$ cat src/rtl/piso_tx_scheduler.sv
// Round-robin PISO scheduler: grants one requester, shifts its word out MSB-first with a frame strobe.
// Latency: req in IDLE -> first serial bit 2 cycles later; no backpressure, req is sampled only in IDLE.
module piso_tx_scheduler #(
  parameter int WIDTH      = 8,
  parameter int NREQ       = 4,
  parameter int GAP_CYCLES = 1
) (
  input  logic                    clk,
  input  logic                    rst,
  input  logic [NREQ-1:0]         req,
  input  logic [NREQ*WIDTH-1:0]   data_in,
  output logic [NREQ-1:0]         grant,
  output logic [$clog2(NREQ)-1:0] src_id,
  output logic                    serial_out,
  output logic                    frame,
  output logic                    busy
);

  localparam int IW = $clog2(NREQ);
  localparam int CW = $clog2(WIDTH + 1);
  localparam int GW = (GAP_CYCLES > 1) ? $clog2(GAP_CYCLES) : 1;

  typedef enum logic [1:0] {
    IDLE  = 2'd0,
    SHIFT = 2'd1,
    GAP   = 2'd2
  } state_t;

  state_t           state;
  logic [WIDTH-1:0] shift_reg;
  logic [CW-1:0]    cnt;
  logic [GW-1:0]    gap_cnt;
  logic [IW-1:0]    last;

  logic [WIDTH-1:0] words [NREQ];
  logic             any_req;
  logic [IW-1:0]    winner;
  logic [IW-1:0]    idx_w;
  int               idx;

  always_comb begin
    for (int k = 0; k < NREQ; k++) begin
      words[k] = data_in[k*WIDTH +: WIDTH];
    end
  end

  // Search starts one past the last winner and wraps modulo NREQ.
  always_comb begin
    any_req = 1'b0;
    winner  = last;
    idx     = 0;
    idx_w   = '0;
    for (int i = 1; i <= NREQ; i++) begin
      idx = int'(last) + i;
      if (idx >= NREQ) begin
        idx = idx - NREQ;
      end
      idx_w = IW'(idx);
      if (!any_req && req[idx_w]) begin
        any_req = 1'b1;
        winner  = idx_w;
      end
    end
  end

  assign busy = (state != IDLE);

  always_ff @(posedge clk or posedge rst) begin
    if (rst) begin
      state      <= IDLE;
      shift_reg  <= '0;
      cnt        <= '0;
      gap_cnt    <= '0;
      grant      <= '0;
      src_id     <= '0;
      serial_out <= 1'b0;
      frame      <= 1'b0;
      last       <= IW'(NREQ - 1);
    end else begin
      grant <= '0;
      case (state)
        IDLE: begin
          frame      <= 1'b0;
          serial_out <= 1'b0;
          if (any_req) begin
            shift_reg <= words[winner];
            grant     <= NREQ'(1) << winner;
            src_id    <= winner;
            last      <= winner;
            cnt       <= '0;
            state     <= SHIFT;
          end
        end
        SHIFT: begin
          serial_out <= shift_reg[WIDTH-1];
          shift_reg  <= shift_reg << 1;
          frame      <= 1'b1;
          cnt        <= cnt + 1'b1;
          if (cnt == CW'(WIDTH - 1)) begin
            gap_cnt <= '0;
            state   <= GAP;
          end
        end
        GAP: begin
          frame      <= 1'b0;
          serial_out <= 1'b0;
          if (gap_cnt == GW'(GAP_CYCLES - 1)) begin
            state <= IDLE;
          end else begin
            gap_cnt <= gap_cnt + 1'b1;
          end
        end
        default: state <= IDLE;
      endcase
    end
  end

endmodule

$ cat config.mk
export PLATFORM = ihp-sg13g2
export DESIGN_NAME = piso_tx_scheduler
export DESIGN_NICKNAME = d
export VERILOG_FILES = /design/src/rtl/piso_tx_scheduler.sv
export SDC_FILE = /design/constraint.sdc
export NUM_CORES = 1
export LEC_CHECK = 0
export BUFFER_PORTS_ARGS = -buffer_cell sg13g2_buf_2
export CORE_MARGIN = 24
export CORE_UTILIZATION = 29
export DETAILED_ROUTE_END_ITERATION = 16
export HOLD_SLACK_MARGIN = 0.08
export PLACE_DENSITY = 0.49
export SETUP_SLACK_MARGIN = 0.1
export SLEW_MARGIN = 20
export SYNTH_ARGS = -nofsm -noshare
export SYNTH_HDL_FRONTEND = slang
export SYNTH_SLANG_ARGS = --single-unit
$ cat constraint.sdc
create_clock -name clk -period 1.1 [get_ports clk]
set_clock_uncertainty 0.1 [all_clocks]
set_input_delay 0.165 -clock clk [delete_from_list [all_inputs] [get_ports clk]]
set_output_delay 0.165 -clock clk [all_outputs]
set_load 0.02 [all_outputs]
==> PnR_summary.wiki, run 1 <==
{| class="wikitable"
! Metric !! Value
|-
| Result of the run || finished, violations left
|-
| Violations in the final reports || negative setup slack
|-
| Multiplexer fraction of the synthesized cell area || 1.42%
|-
| Mapped Nets || 193
|-
| Total chip power || 4.05 mW
|-
| Main area contributors after synthesis || sg13g2_dfrbpq_1 46%, sg13g2_or4_1 8.0%, sg13g2_o21ai_1 6.8%
|-
| Post-route DRC violation count || 0
|-
| Type of the worst setup path || reg -> reg
|-
| WP buf/inv || 2
|-
| Worst setup slack for register-to-register paths || -0.04 ns
|-
| Post-layout instance area || 3530 um^2
|-
| Setup repair after global routing missed its margin || yes
|-
| CTS tree || built
|-
| Ordered cell list for the critical path || nand2_2, a21oi_2, nor3_2, buf_8, buf_16, o21ai_1, a221oi_1
|-
| Clk Tree Root Cell || sg13g2_buf_4
|-
| Area delta synth->final || 38.5%
|-
| Post-route fraction of the period consumed by the critical path || 103%
|-
| Final setup violation count || 11
|-
| Required time reported for the critical path endpoint || 1.05 ns
|-
| Die span in x || 142 um
|-
| Clock tree buffer depth || 2
|-
| Inserted Clock Buffers || 5
|-
| Per-cell routed wire length || 26.1 um
|-
| Standard cell area after detailed placement || 3300 um^2
|-
| Number of standard-cell rows in the floorplan || 24
|-
| I/O Buffers || 46
|-
| Largest stage delay, worst path || 0.22 ns
|-
| Most used cells in the layout excluding fill and tap cells || 59 x sg13g2_buf_2, 28 x sg13g2_buf_1, 20 x sg13g2_dfrbpq_1
|-
| Cell leakage power || 328 nW
|-
| Max stage delay cell, worst path || sg13g2_dfrbpq_2
|-
| Global route overflow || 0
|-
| Compound-cell area share of the yosys netlist || 20.8%
|-
| Cts-stage hold buffer count || 0
|-
| R2R Path Start || last[0]
|-
| Leading cell type in the layout, fill and taps excluded || sg13g2_buf_2
|-
| Xor and xnor fraction of the mapped netlist area || 1.14%
|-
| Highest attainable clock frequency || 879 MHz
|-
| Die Ht || 142 um
|-
| Filler cell count in the final layout || 552
|-
| Post-synthesis register bit count || 24
|-
| Final hold violation count || 0
|-
| Worst IR Drop VDD || 10800 uV
|-
| Logic depth of the worst register-to-register path || 7
|-
| Net total in the final layout || 284
|-
| Die Outline Area || 20100 um^2
|-
| Synthesized netlist cell count || 155
|-
| Number of tap instances || 0
|-
| Hold Path End || shift_reg[5]
|-
| Prevailing post-synth register cell || sg13g2_dfrbpq_1
|-
| Maximum number of pins on one net before global-route repair || 9
|-
| Clock Sink Count || 24
|-
| Maximum net fanout on the critical path || 8
|-
| Total global routing track utilization || 4.53%
|-
| Endpoint of the lowest-slack register-to-register path || shift_reg[6]
|-
| Starting density of the core || 30.0%
|-
| Largest delay contributor family on the critical path || compound AO/OA/AOI/OAI gates
|-
| Worst Hold Depth || 3
|-
| First-pass GRT wire length || 9940 um
|-
| Final RePlAce weighted congestion || 0.578
|-
| Critical path endpoint category || flip-flop
|-
| Fraction of layout cells with a size suffix above 1 || 37.2%
|-
| Worst min path class || in -> reg
|-
| Antenna cells || 0
|-
| Slew of the pin with the lowest slew margin || 0.189 ns
|-
| Total of warnings raised by yosys || 1
|-
| Initial antenna violation count || 0
|-
| Worst slack, placed || -0.113 ns
|-
| Area of the mapped netlist || 2550 um^2
|-
| Worst-Skew Late Latency || 0.19 ns
|-
| Count of routing violations after the opening detailed-route iteration || 29
|-
| Yosys top cell area share || 46.2%
|-
| Count of maximum capacitance violations || 0
|-
| Max-fanout violation count || 0
|-
| Placed wire-length estimate || 5340 um
|-
| Syn_area_per_cell || 16.4 um^2
|-
| Signal arrival time at the worst endpoint || 1.09 ns
|-
| Seq/Total Area, Yosys || 46.2%
|-
| Startpoint kind of the worst setup timing path || flip-flop
|-
| Startpoint of the tightest hold check path || data_in[13]
|-
| Final period demand of the worst path || 1.14 ns
|-
| Deepest level of the CTS H-tree || 2
|-
| Vias in the first global route || 1535
|-
| Final worst setup slack || -0.0378 ns
|-
| Setup_tns || -0.220 ns
|-
| Simple-gate area share of the yosys netlist || 24.4%
|-
| Number of distinct standard cells referenced by the synthesized netlist || 30
|-
| Routed via count divided by cell count || 5.65
|-
| Overall via count from detail_route || 1396
|-
| Largest family of logic cells by synthesized area || simple AND/OR/NAND/NOR gates
|-
| Pre-Repair DR Iteration Count || 4
|-
| Areal power density over the cells || 1150 nW/um^2
|-
| Total length of routed wires || 6450 um
|-
| Max FFs per register || 8
|-
| Reg clk slew, reported paths || 0.05 ns
|-
| Worst slew margin relative to its limit || 92.5%
|-
| Area of the placeable core || 8490 um^2
|-
| Number of top-level design ports || 47
|-
| Remaining antenna violation count || 0
|-
| Library cell occupying the most area in the post-synthesis netlist || sg13g2_dfrbpq_1
|-
| Final Slew Violations || 0
|}
-- synth_stat cells, types with 2 or more instances --
library cell / count
sg13g2_nor4_1: 2
sg13g2_or4_1: 14
sg13g2_a21o_1: 6
sg13g2_dfrbpq_1: 24
sg13g2_buf_2: 6
sg13g2_a221oi_1: 7
sg13g2_a21oi_1: 15
sg13g2_or2_1: 5
sg13g2_mux2_1: 2
sg13g2_nand3_1: 4
sg13g2_o21ai_1: 19
sg13g2_nor3_1: 4
sg13g2_nand2b_1: 4
sg13g2_a21oi_2: 3
sg13g2_nor2_1: 4
sg13g2_and2_1: 2
sg13g2_nand4_1: 2
sg13g2_nand2_1: 10
sg13g2_nor3_2: 2
sg13g2_inv_1: 10
-- how the worst max path moves through the flow --
stage                     startpoint      endpoint  depth (start not counted)
after floorplan             state[0]      grant[3]                          6
after global routing         last[0]  shift_reg[0]                          8
after detailed placement      req[2]  shift_reg[6]                          8
after CTS                    last[0]  shift_reg[3]                          7
after global placement        req[2]  shift_reg[6]                          8
final                        last[0]  shift_reg[6]                          7
-- cell families after synthesis --
kind of cell | after synthesis
AND/OR/NAND/NOR | 58
AO/OA/AOI/OAI | 50
flip-flops | 24
buffers and inverters | 19
XOR/XNOR | 2
multiplexers | 2
-- what timing repair did --
item | CTS | global route
setup endpoints to repair | 14 | 17
pin swaps | 13 | 10
setup buffers | 4 | 4
endpoints found under the hold margin | 0 | 0
resized for setup | 5 | 10
-- where the power goes --
group | internal (mW) | switching, mW | total [mW]
Sequential | 1.71 | 0.152 | 1.86
Combinational | 0.935 | 0.873 | 1.81
Clock | 0.198 | 0.185 | 0.384
Total | 2.84 | 1.21 | 4.05
-- worst reg2reg max path: stages (launching register included) --
cell and delay (ns):
sg13g2_dfrbpq_2 0.22, sg13g2_nand2_2 0.05, sg13g2_a21oi_2 0.08, sg13g2_nor3_2 0.14, sg13g2_buf_8 0.12, sg13g2_buf_16 0.08, sg13g2_o21ai_1 0.07, sg13g2_a221oi_1 0.14
-- final cells by class --
cell class / count / area [um^2] / share of cell area [%]
multi-input cells: 112 / 1250 / 35.3
flip-flops and latches: 24 / 1180 / 33.5
repair buffers: 93 / 951 / 26.9
clock buffers: 8 / 94.3 / 2.67
inverters: 10 / 54.4 / 1.54
-- through the flow --
stage                     cells  util [%]  hold WS (ns)
after global routing        247      41.6         0.122
after global placement      231      38.9         0.177
after detailed placement    231      38.9         0.187
final                       247      41.6         0.121
after CTS                   243      40.6         0.113
after floorplan             155         -         0.159
-- layer usage --
layer   share of wire, %  track usage, %  wire length, um
Metal5                 0               0                0
Metal2                52            11.0             3360
Metal4              0.73               0               47
Metal3                47            7.49             3040
Power figures use the tool's default switching activity.
==> run 2, diff against run 1 <==
--- a/config.mk
+++ b/config.mk
@@ -7,10 +7,10 @@
 export LEC_CHECK = 0
 export BUFFER_PORTS_ARGS = -buffer_cell sg13g2_buf_2
 export CORE_MARGIN = 24
-export CORE_UTILIZATION = 29
+export CORE_UTILIZATION = 47
 export DETAILED_ROUTE_END_ITERATION = 16
 export HOLD_SLACK_MARGIN = 0.08
-export PLACE_DENSITY = 0.49
+export PLACE_DENSITY = 0.75
 export SETUP_SLACK_MARGIN = 0.1
 export SLEW_MARGIN = 20
 export SYNTH_ARGS = -nofsm -noshare
==> constraint.sdc (replaced) <==
create_clock -name clk -period 1.1 [get_ports clk]
set_clock_uncertainty 0.1 [all_clocks]
set_input_delay 0.11 -clock clk [delete_from_list [all_inputs] [get_ports clk]]
set_output_delay 0.11 -clock clk [all_outputs]
set_load 0.02 [all_outputs]
==> run 2 against run 1 <==
The flow still finishes with violations (negative setup slack). First-iteration DRC count rose to 4.4 times the previous value. Die area shrank 26%. Global-route usage is 1.8 points higher. Count of clock-buffer cells in the layout did not move. Highest routed layer unchanged.
==> PnR_summary.wiki, run 2 (same netlist as run 1, synthesis figures left out) <==
{| class="wikitable"
! Metric !! Value
|-
| Result of the run || finished, violations left (unchanged)
|-
| Violations in the final reports || negative setup slack (unchanged)
|-
| Startpoint kind of the worst setup timing path || flip-flop (unchanged)
|-
| Routed via count divided by cell count || 6.05 (was 5.65)
|-
| Largest delay contributor family on the critical path || compound AO/OA/AOI/OAI gates (unchanged)
|-
| Routing usage on Metal4 || 0.323% (was 0%)
|-
| Logic depth of the worst setup path including buffers || 8 (was 7)
|-
| Remaining antenna violation count || 0 (unchanged)
|-
| Maximum net fanout on the critical path || 5 (was 8)
|-
| Setup repair after global routing missed its margin || yes (unchanged)
|-
| Metal4 layer wire length in the routed design || 367 um (was 47 um)
|-
| Number of top-level design ports || 47 (unchanged)
|-
| Fraction of layout cells with a size suffix above 1 || 33.5% (was 37.2%)
|-
| Clk Tree Root Cell || sg13g2_buf_4 (unchanged)
|-
| Library cell appearing most often on the critical path || sg13g2_buf_1
|-
| WP buf/inv || 3 (was 2)
|-
| Worst slew margin relative to its limit || 91.0% (was 92.5%)
|-
| Type of the worst setup path || reg -> reg (unchanged)
|-
| Vias in the first global route || 1560 (was 1535)
|-
| First-pass GRT wire length || 10100 um (was 9940 um)
|-
| Logic depth of the worst register-to-register path || 8 (was 7)
|-
| Count of maximum capacitance violations || 0 (unchanged)
|-
| Maximum number of pins on one net before global-route repair || 9 (unchanged)
|-
| Standard cell area after detailed placement || 3160 um^2 (was 3300 um^2)
|-
| CTS tree || built (unchanged)
|-
| Placed wire-length estimate || 4980 um (was 5340 um)
|-
| Slew of the pin with the lowest slew margin || 0.225 ns (was 0.189 ns)
|-
| Final Slew Violations || 0 (unchanged)
|-
| Final standard cell utilization of the core || 72.5% (was 41.6%)
|-
| Final period demand of the worst path || 1.21 ns (was 1.14 ns)
|-
| Worst min path class || in -> reg (unchanged)
|-
| Metal2 Usage GRT || 17.3% (was 11.0%)
|-
| Clock tree buffer depth || 2 (unchanged)
|-
| Endpoint of the lowest-slack register-to-register path || shift_reg[4] (was shift_reg[6])
|-
| Total global routing track utilization || 6.36% (was 4.53%)
|-
| Net total in the final layout || 300 (was 284)
|-
| Reg clk slew, reported paths || 0.05 ns (about the same)
|-
| Leading cell type in the layout, fill and taps excluded || sg13g2_buf_2 (unchanged)
|-
| Area delta synth->final || 42.2% (was 38.5%)
|-
| Final hold violation count || 0 (unchanged)
|-
| Per-cell routed wire length || 25.5 um (was 26.1 um)
|-
| Metal2 Wirelength || 3680 um (was 3360 um)
|-
| Max stage delay cell, worst path || sg13g2_dfrbpq_2 (unchanged)
|-
| Die Ht || 122 um (was 142 um)
|-
| Signal arrival time at the worst endpoint || 1.17 ns (was 1.09 ns)
|-
| Final setup violation count || 12 (was 11)
|-
| Area of the placeable core || 5000 um^2 (was 8490 um^2)
|-
| Pre-Repair DR Iteration Count || 4 (unchanged)
|-
| Overall via count from detail_route || 1592 (was 1396)
|-
| Deepest level of the CTS H-tree || 2 (unchanged)
|-
| Starting density of the core || 51.0% (was 30.0%)
|-
| Number of tap instances || 0 (unchanged)
|-
| Worst IR Drop VDD || 9230 uV (was 10800 uV)
|-
| Critical path launch point || last[0] (unchanged)
|-
| Required time reported for the critical path endpoint || 1.06 ns (was 1.05 ns)
|-
| R2R Path Start || last[0] (unchanged)
|-
| Inserted Clock Buffers || 5 (unchanged)
|-
| Critical path endpoint category || flip-flop (unchanged)
|-
| Metal3 routed WL || 2650 um (was 3040 um)
|-
| Areal power density over the cells || 1090 nW/um^2 (was 1150 nW/um^2)
|-
| Largest stage delay, worst path || 0.22 ns (about the same)
|-
| Max-fanout violation count || 0 (unchanged)
|-
| Final RePlAce weighted congestion || 0.593 (was 0.578)
|-
| Cell leakage power || 113 nW (was 328 nW)
|-
| Post-route DRC violation count || 0 (unchanged)
|-
| Final worst setup slack || -0.115 ns (was -0.0378 ns)
|-
| Layer with the highest usage || Metal2 (unchanged)
|-
| Final hold slack || 0.0876 ns (was 0.121 ns)
|-
| Max FFs per register || 8 (unchanged)
|-
| Antenna cells || 0 (unchanged)
|-
| Die Outline Area || 14800 um^2 (was 20100 um^2)
|-
| Metal3 track utilization from global routing || 8.85% (was 7.49%)
|-
| Post-layout instance area || 3620 um^2 (was 3530 um^2)
|-
| Worst setup slack for register-to-register paths || -0.11 ns (was -0.04 ns)
|-
| Number of standard-cell rows in the floorplan || 18 (was 24)
|-
| Initial antenna violation count || 0 (unchanged)
|-
| Highest attainable clock frequency || 823 MHz (was 879 MHz)
|-
| I/O Buffers || 46 (unchanged)
|-
| Total length of routed wires || 6700 um (was 6450 um)
|-
| Termination of the worst setup path || shift_reg[4] (was shift_reg[6])
|-
| Post-route fraction of the period consumed by the critical path || 110% (was 103%)
|-
| Global route overflow || 0 (unchanged)
|-
| Clock Sink Count || 24 (unchanged)
|-
| Most used cells in the layout excluding fill and tap cells || 61 x sg13g2_buf_2, 37 x sg13g2_buf_1, 21 x sg13g2_dfrbpq_1 (was 59 x sg13g2_buf_2, 28 x sg13g2_buf_1, 20 x sg13g2_dfrbpq_1)
|-
| Count of routing violations after the opening detailed-route iteration || 127 (was 29)
|-
| Die span in x || 122 um (was 142 um)
|-
| Filler cell count in the final layout || 234 (was 552)
|-
| Ordered cell list for the critical path || nand2_2, a21oi_2, nor3_2, buf_1, buf_1, buf_1, o21ai_1, a221oi_1 (was nand2_2, a21oi_2, nor3_2, buf_8, buf_16, o21ai_1, a221oi_1)
|-
| Worst-Skew Late Latency || 0.20 ns (was 0.19 ns)
|-
| Setup_tns || -0.659 ns (was -0.220 ns)
|}
==> run 2: changes by cell type in the layout (fill, tap and decap cells not counted), moves of 2 or more <==
| cell | previous run | this run |
|---|---|---|
| sg13g2_buf_2 | 59 | 61 |
| sg13g2_buf_1 | 28 | 37 |
| sg13g2_buf_8 | 8 | 2 |
| sg13g2_dlygate4sd3_1 | 0 | 11 |
==> run 2: power by group <==
group / switching [mW] / total (mW) / internal (mW)
sequential: 0.143 / 1.84 / 1.70
combinational: 0.892 / 1.70 / 0.810
clock: 0.194 / 0.393 / 0.198
==> run 2: through the flow <==
stage	cells	power (mW)	worst slack, ns
after global routing	263	4.18	-0.221
after global placement	227	3.22	-0.0151
final	263	3.94	-0.115
after floorplan	155	2.89	0.0331
after CTS	257	3.79	-0.0346
after detailed placement	227	3.29	-0.0726
==> run 2: worst min path at each step <==
stage	from	to	slack (ns)	depth (start not counted)
after global placement	cnt[3]	state[1]	0.17	1
after global routing	data_in[29]	shift_reg[5]	0.08	3
after detailed placement	cnt[3]	state[1]	0.19	1
after CTS	data_in[26]	shift_reg[2]	0.08	3
after floorplan	cnt[3]	state[1]	0.16	1
final	data_in[0]	shift_reg[0]	0.09	4
==> run 2: area by class of cell <==
class | instances | area [um^2] | area share, %
Multi-Input combinational cell | 112 | 1250 | 34.5
Sequential cell | 24 | 1180 | 32.6
Timing Repair Buffer | 109 | 1040 | 28.8
Clock buffer | 8 | 94.3 | 2.61
Inverter | 10 | 54.4 | 1.50
==> run 2: worst register-to-register path, delay by kind of cell, from the launching register on <==
family                 cells  stage delay, ns
AO/OA/AOI/OAI              3            0.28
buffers and inverters      3            0.25
AND/OR/NAND/NOR            2            0.23
flip-flops                 1            0.22
==> run 2: routing by layer <==
layer	vias up	share of wire [%]
Metal1	803	-
Metal2	710	55
Metal3	79	40
Metal4	0	5.5
Metal5	-	0
==> run 2: repair_timing <==
action,4_1_cts,5_1_grt
setup endpoints to repair,15,18
hold buffers,11,0
endpoints found under the hold margin,7,0
resized for setup,8,10
setup buffers,11,6
pin swaps,17,10
==> run 3, diff against run 2 <==
--- a/config.mk
+++ b/config.mk
@@ -7,10 +7,11 @@
 export LEC_CHECK = 0
 export BUFFER_PORTS_ARGS = -buffer_cell sg13g2_buf_2
 export CORE_MARGIN = 24
-export CORE_UTILIZATION = 47
+export CORE_UTILIZATION = 48
+export CTS_BUF_LIST = sg13g2_buf_8
 export DETAILED_ROUTE_END_ITERATION = 16
 export HOLD_SLACK_MARGIN = 0.08
-export PLACE_DENSITY = 0.75
+export PLACE_DENSITY = 0.76
 export SETUP_SLACK_MARGIN = 0.1
 export SLEW_MARGIN = 20
 export SYNTH_ARGS = -nofsm -noshare
==> run 3 against run 2 <==
Combinational power rose by 8%. Highest routed layer unchanged. Sequential power barely moved. The run still ends with negative setup slack unresolved. Non-clock buffer count fell by 17.
==> PnR_summary.wiki, run 3 (same netlist as run 1, synthesis figures left out) <==
{| class="wikitable"
! Metric !! Value
|-
| Result of the run || finished, violations left (unchanged)
|-
| Violations in the final reports || negative setup slack (unchanged)
|-
| Per-cell routed wire length || 25.4 um (was 25.5 um)
|-
| Metal2 Wirelength || 3240 um (was 3680 um)
|-
| Worst slew margin relative to its limit || 91.2% (was 91.0%)
|-
| Type of the worst setup path || reg -> reg (unchanged)
|-
| Worst IR Drop VDD || 12600 uV (was 9230 uV)
|-
| Final period demand of the worst path || 1.17 ns (was 1.21 ns)
|-
| Startpoint of the tightest hold check path || data_in[15] (was data_in[0])
|-
| Register Area || 1180 um^2 (unchanged)
|-
| Number of standard-cell rows in the floorplan || 18 (unchanged)
|-
| Die Ht || 121 um (was 122 um)
|-
| Overall via count from detail_route || 1469 (was 1592)
|-
| Setup repair after global routing missed its margin || yes (unchanged)
|-
| Metal3 routed WL || 2760 um (was 2650 um)
|-
| Clock tree buffer depth || 2 (unchanged)
|-
| Worst setup slack for register-to-register paths || -0.07 ns (was -0.11 ns)
|-
| Max stage delay cell, worst path || sg13g2_dfrbpq_2 (unchanged)
|-
| Count of routing violations after the opening detailed-route iteration || 77 (was 127)
|-
| Signal arrival time at the worst endpoint || 1.06 ns (was 1.17 ns)
|-
| Global route overflow || 0 (unchanged)
|-
| Die span in x || 121 um (was 122 um)
|-
| Total chip power || 4.24 mW (was 3.94 mW)
|-
| Deepest level of the CTS H-tree || 2 (unchanged)
|-
| Post-layout instance area || 3580 um^2 (was 3620 um^2)
|-
| Vias in the first global route || 1544 (was 1560)
|-
| Standard cell area after detailed placement || 3220 um^2 (was 3160 um^2)
|-
| Number of tap instances || 0 (unchanged)
|-
| Maximum number of pins on one net before global-route repair || 9 (unchanged)
|-
| CTS tree || built (unchanged)
|-
| Cell leakage power || 117 nW (was 113 nW)
|-
| Net total in the final layout || 283 (was 300)
|-
| Routed via count divided by cell count || 5.97 (was 6.05)
|-
| Total global routing track utilization || 5.92% (was 6.36%)
|-
| Critical path endpoint category || flip-flop (unchanged)
|-
| Area of the placeable core || 4930 um^2 (was 5000 um^2)
|-
| WP buf/inv || 1 (was 3)
|-
| Most used cells in the layout excluding fill and tap cells || 55 x sg13g2_buf_2, 27 x sg13g2_buf_1, 21 x sg13g2_dfrbpq_1 (was 61 x sg13g2_buf_2, 37 x sg13g2_buf_1, 21 x sg13g2_dfrbpq_1)
|-
| Required time reported for the critical path endpoint || 0.99 ns (was 1.06 ns)
|-
| Clock Sink Count || 24 (unchanged)
|-
| Area used by multi-input combinational logic || 1260 um^2 (was 1250 um^2)
|-
| Worst min path class || in -> reg (unchanged)
|-
| Final worst setup slack || -0.0711 ns (was -0.115 ns)
|-
| Hold Path End || shift_reg[7] (was shift_reg[0])
|-
| Highest attainable clock frequency || 854 MHz (was 823 MHz)
|-
| Areal power density over the cells || 1180 nW/um^2 (was 1090 nW/um^2)
|-
| Setup_tns || -0.293 ns (was -0.659 ns)
|-
| Final Slew Violations || 0 (unchanged)
|-
| Reg clk slew, reported paths || 0.03 ns (was 0.05 ns)
|-
| Count of maximum capacitance violations || 0 (unchanged)
|-
| Worst Hold Depth || 3 (was 4)
|-
| I/O Buffers || 46 (unchanged)
|-
| Placed wire-length estimate || 5050 um (was 4980 um)
|-
| Filler cell count in the final layout || 205 (was 234)
|-
| Final RePlAce weighted congestion || 0.562 (was 0.593)
|-
| R2R Path Start || last[0] (unchanged)
|-
| Fraction of layout cells with a size suffix above 1 || 37.0% (was 33.5%)
|-
| Worst-Skew Late Latency || 0.14 ns (was 0.20 ns)
|-
| Total length of routed wires || 6250 um (was 6700 um)
|-
| First-pass GRT wire length || 9600 um (was 10100 um)
|-
| Clk Tree Root Cell || sg13g2_buf_8 (was sg13g2_buf_4)
|-
| Endpoint of the lowest-slack register-to-register path || shift_reg[3] (was shift_reg[4])
|-
| Maximum net fanout on the critical path || 8 (was 5)
|-
| Slew of the pin with the lowest slew margin || 0.220 ns (was 0.225 ns)
|-
| Ordered cell list for the critical path || nand2_2, a21oi_2, nor3_2, buf_8, o21ai_1, a221oi_1 (was nand2_2, a21oi_2, nor3_2, buf_1, buf_1, buf_1, o21ai_1, a221oi_1)
|-
| Final hold slack || 0.104 ns (was 0.0876 ns)
|-
| Largest stage delay, worst path || 0.22 ns (about the same)
|-
| Post-route DRC violation count || 0 (unchanged)
|-
| Final setup violation count || 10 (was 12)
|-
| Largest delay contributor family on the critical path || compound AO/OA/AOI/OAI gates (unchanged)
|-
| Startpoint kind of the worst setup timing path || flip-flop (unchanged)
|-
| Final standard cell utilization of the core || 72.6% (was 72.5%)
|-
| Area delta synth->final || 40.5% (was 42.2%)
|-
| Max FFs per register || 8 (unchanged)
|-
| Starting density of the core || 51.7% (was 51.0%)
|-
| Final hold violation count || 0 (unchanged)
|-
| Pre-Repair DR Iteration Count || 4 (unchanged)
|-
| Inserted Clock Buffers || 5 (unchanged)
|-
| Logic depth of the worst register-to-register path || 6 (was 8)
|-
| Die Outline Area || 14600 um^2 (was 14800 um^2)
|-
| Initial antenna violation count || 0 (unchanged)
|-
| Max-fanout violation count || 0 (unchanged)
|-
| Antenna cells || 0 (unchanged)
|-
| Metal4 layer wire length in the routed design || 252 um (was 367 um)
|-
| Post-route fraction of the period consumed by the critical path || 106% (was 110%)
|-
| Number of top-level design ports || 47 (unchanged)
|-
| Remaining antenna violation count || 0 (unchanged)
|-
| Cts-stage hold buffer count || 0 (was 11)
|-
| Leading cell type in the layout, fill and taps excluded || sg13g2_buf_2 (unchanged)
|}
==> run 3: changes by cell type in the layout (fill, tap and decap cells not counted), sizes merged <==
| cell | before | now |
|---|---|---|
| buf | 106 | 97 |
| dlygate4sd3 | 11 | 0 |
| inv | 10 | 13 |
==> run 3: worst max path at each step <==
stage | start | end | cells past startpoint
after floorplan | state[0] | grant[3] | 6
after global placement | req[0] | shift_reg[3] | 7
after detailed placement | req[0] | shift_reg[3] | 7
after CTS | last[0] | shift_reg[2] | 6
after global routing | last[0] | shift_reg[3] | 6
final | last[0] | shift_reg[3] | 6
==> run 3: metal layers <==
metal | part of all wire, % | track usage, %
Metal2 | 52 | 14.3
Metal3 | 44 | 9.37
Metal4 | 4.0 | 0.653
Metal5 | 0 | 0
==> run 3: repair_timing <==
action | 4_1_cts | 5_1_grt
setup buffers | 7 | 3
gates resized for setup | 13 | 7
setup endpoints to repair | 14 | 18
pin swaps | 13 | 7
==> run 3: metrics by stage <==
stage,worst slack (ns),instances
after global placement,-0.0327,228
after floorplan,0.0331,155
after detailed placement,-0.0754,228
after global routing,-0.125,246
after CTS,-0.0337,243
final,-0.0711,246
==> run 3: power breakdown <==
group | total, mW | switching, mW | internal [mW]
clock network | 0.554 | 0.211 | 0.343
logic | 1.83 | 0.885 | 0.942
registers | 1.86 | 0.149 | 1.71
==> run 3: cell type report <==
cell class                 count  share of cell area [%]
timing repair buffer          92                    26.6
multi-input combinational    112                    35.1
clock inverter                 3                   0.456
sequential                    24                    33.0
clock buffer                   5                    3.30
inverter                      10                    1.52
==> run 3: tightest hold or removal path, cell delays in order <==
cell,delay (ns)
sg13g2_buf_2,0.06
sg13g2_o21ai_1,0.09
sg13g2_a221oi_1,0.05
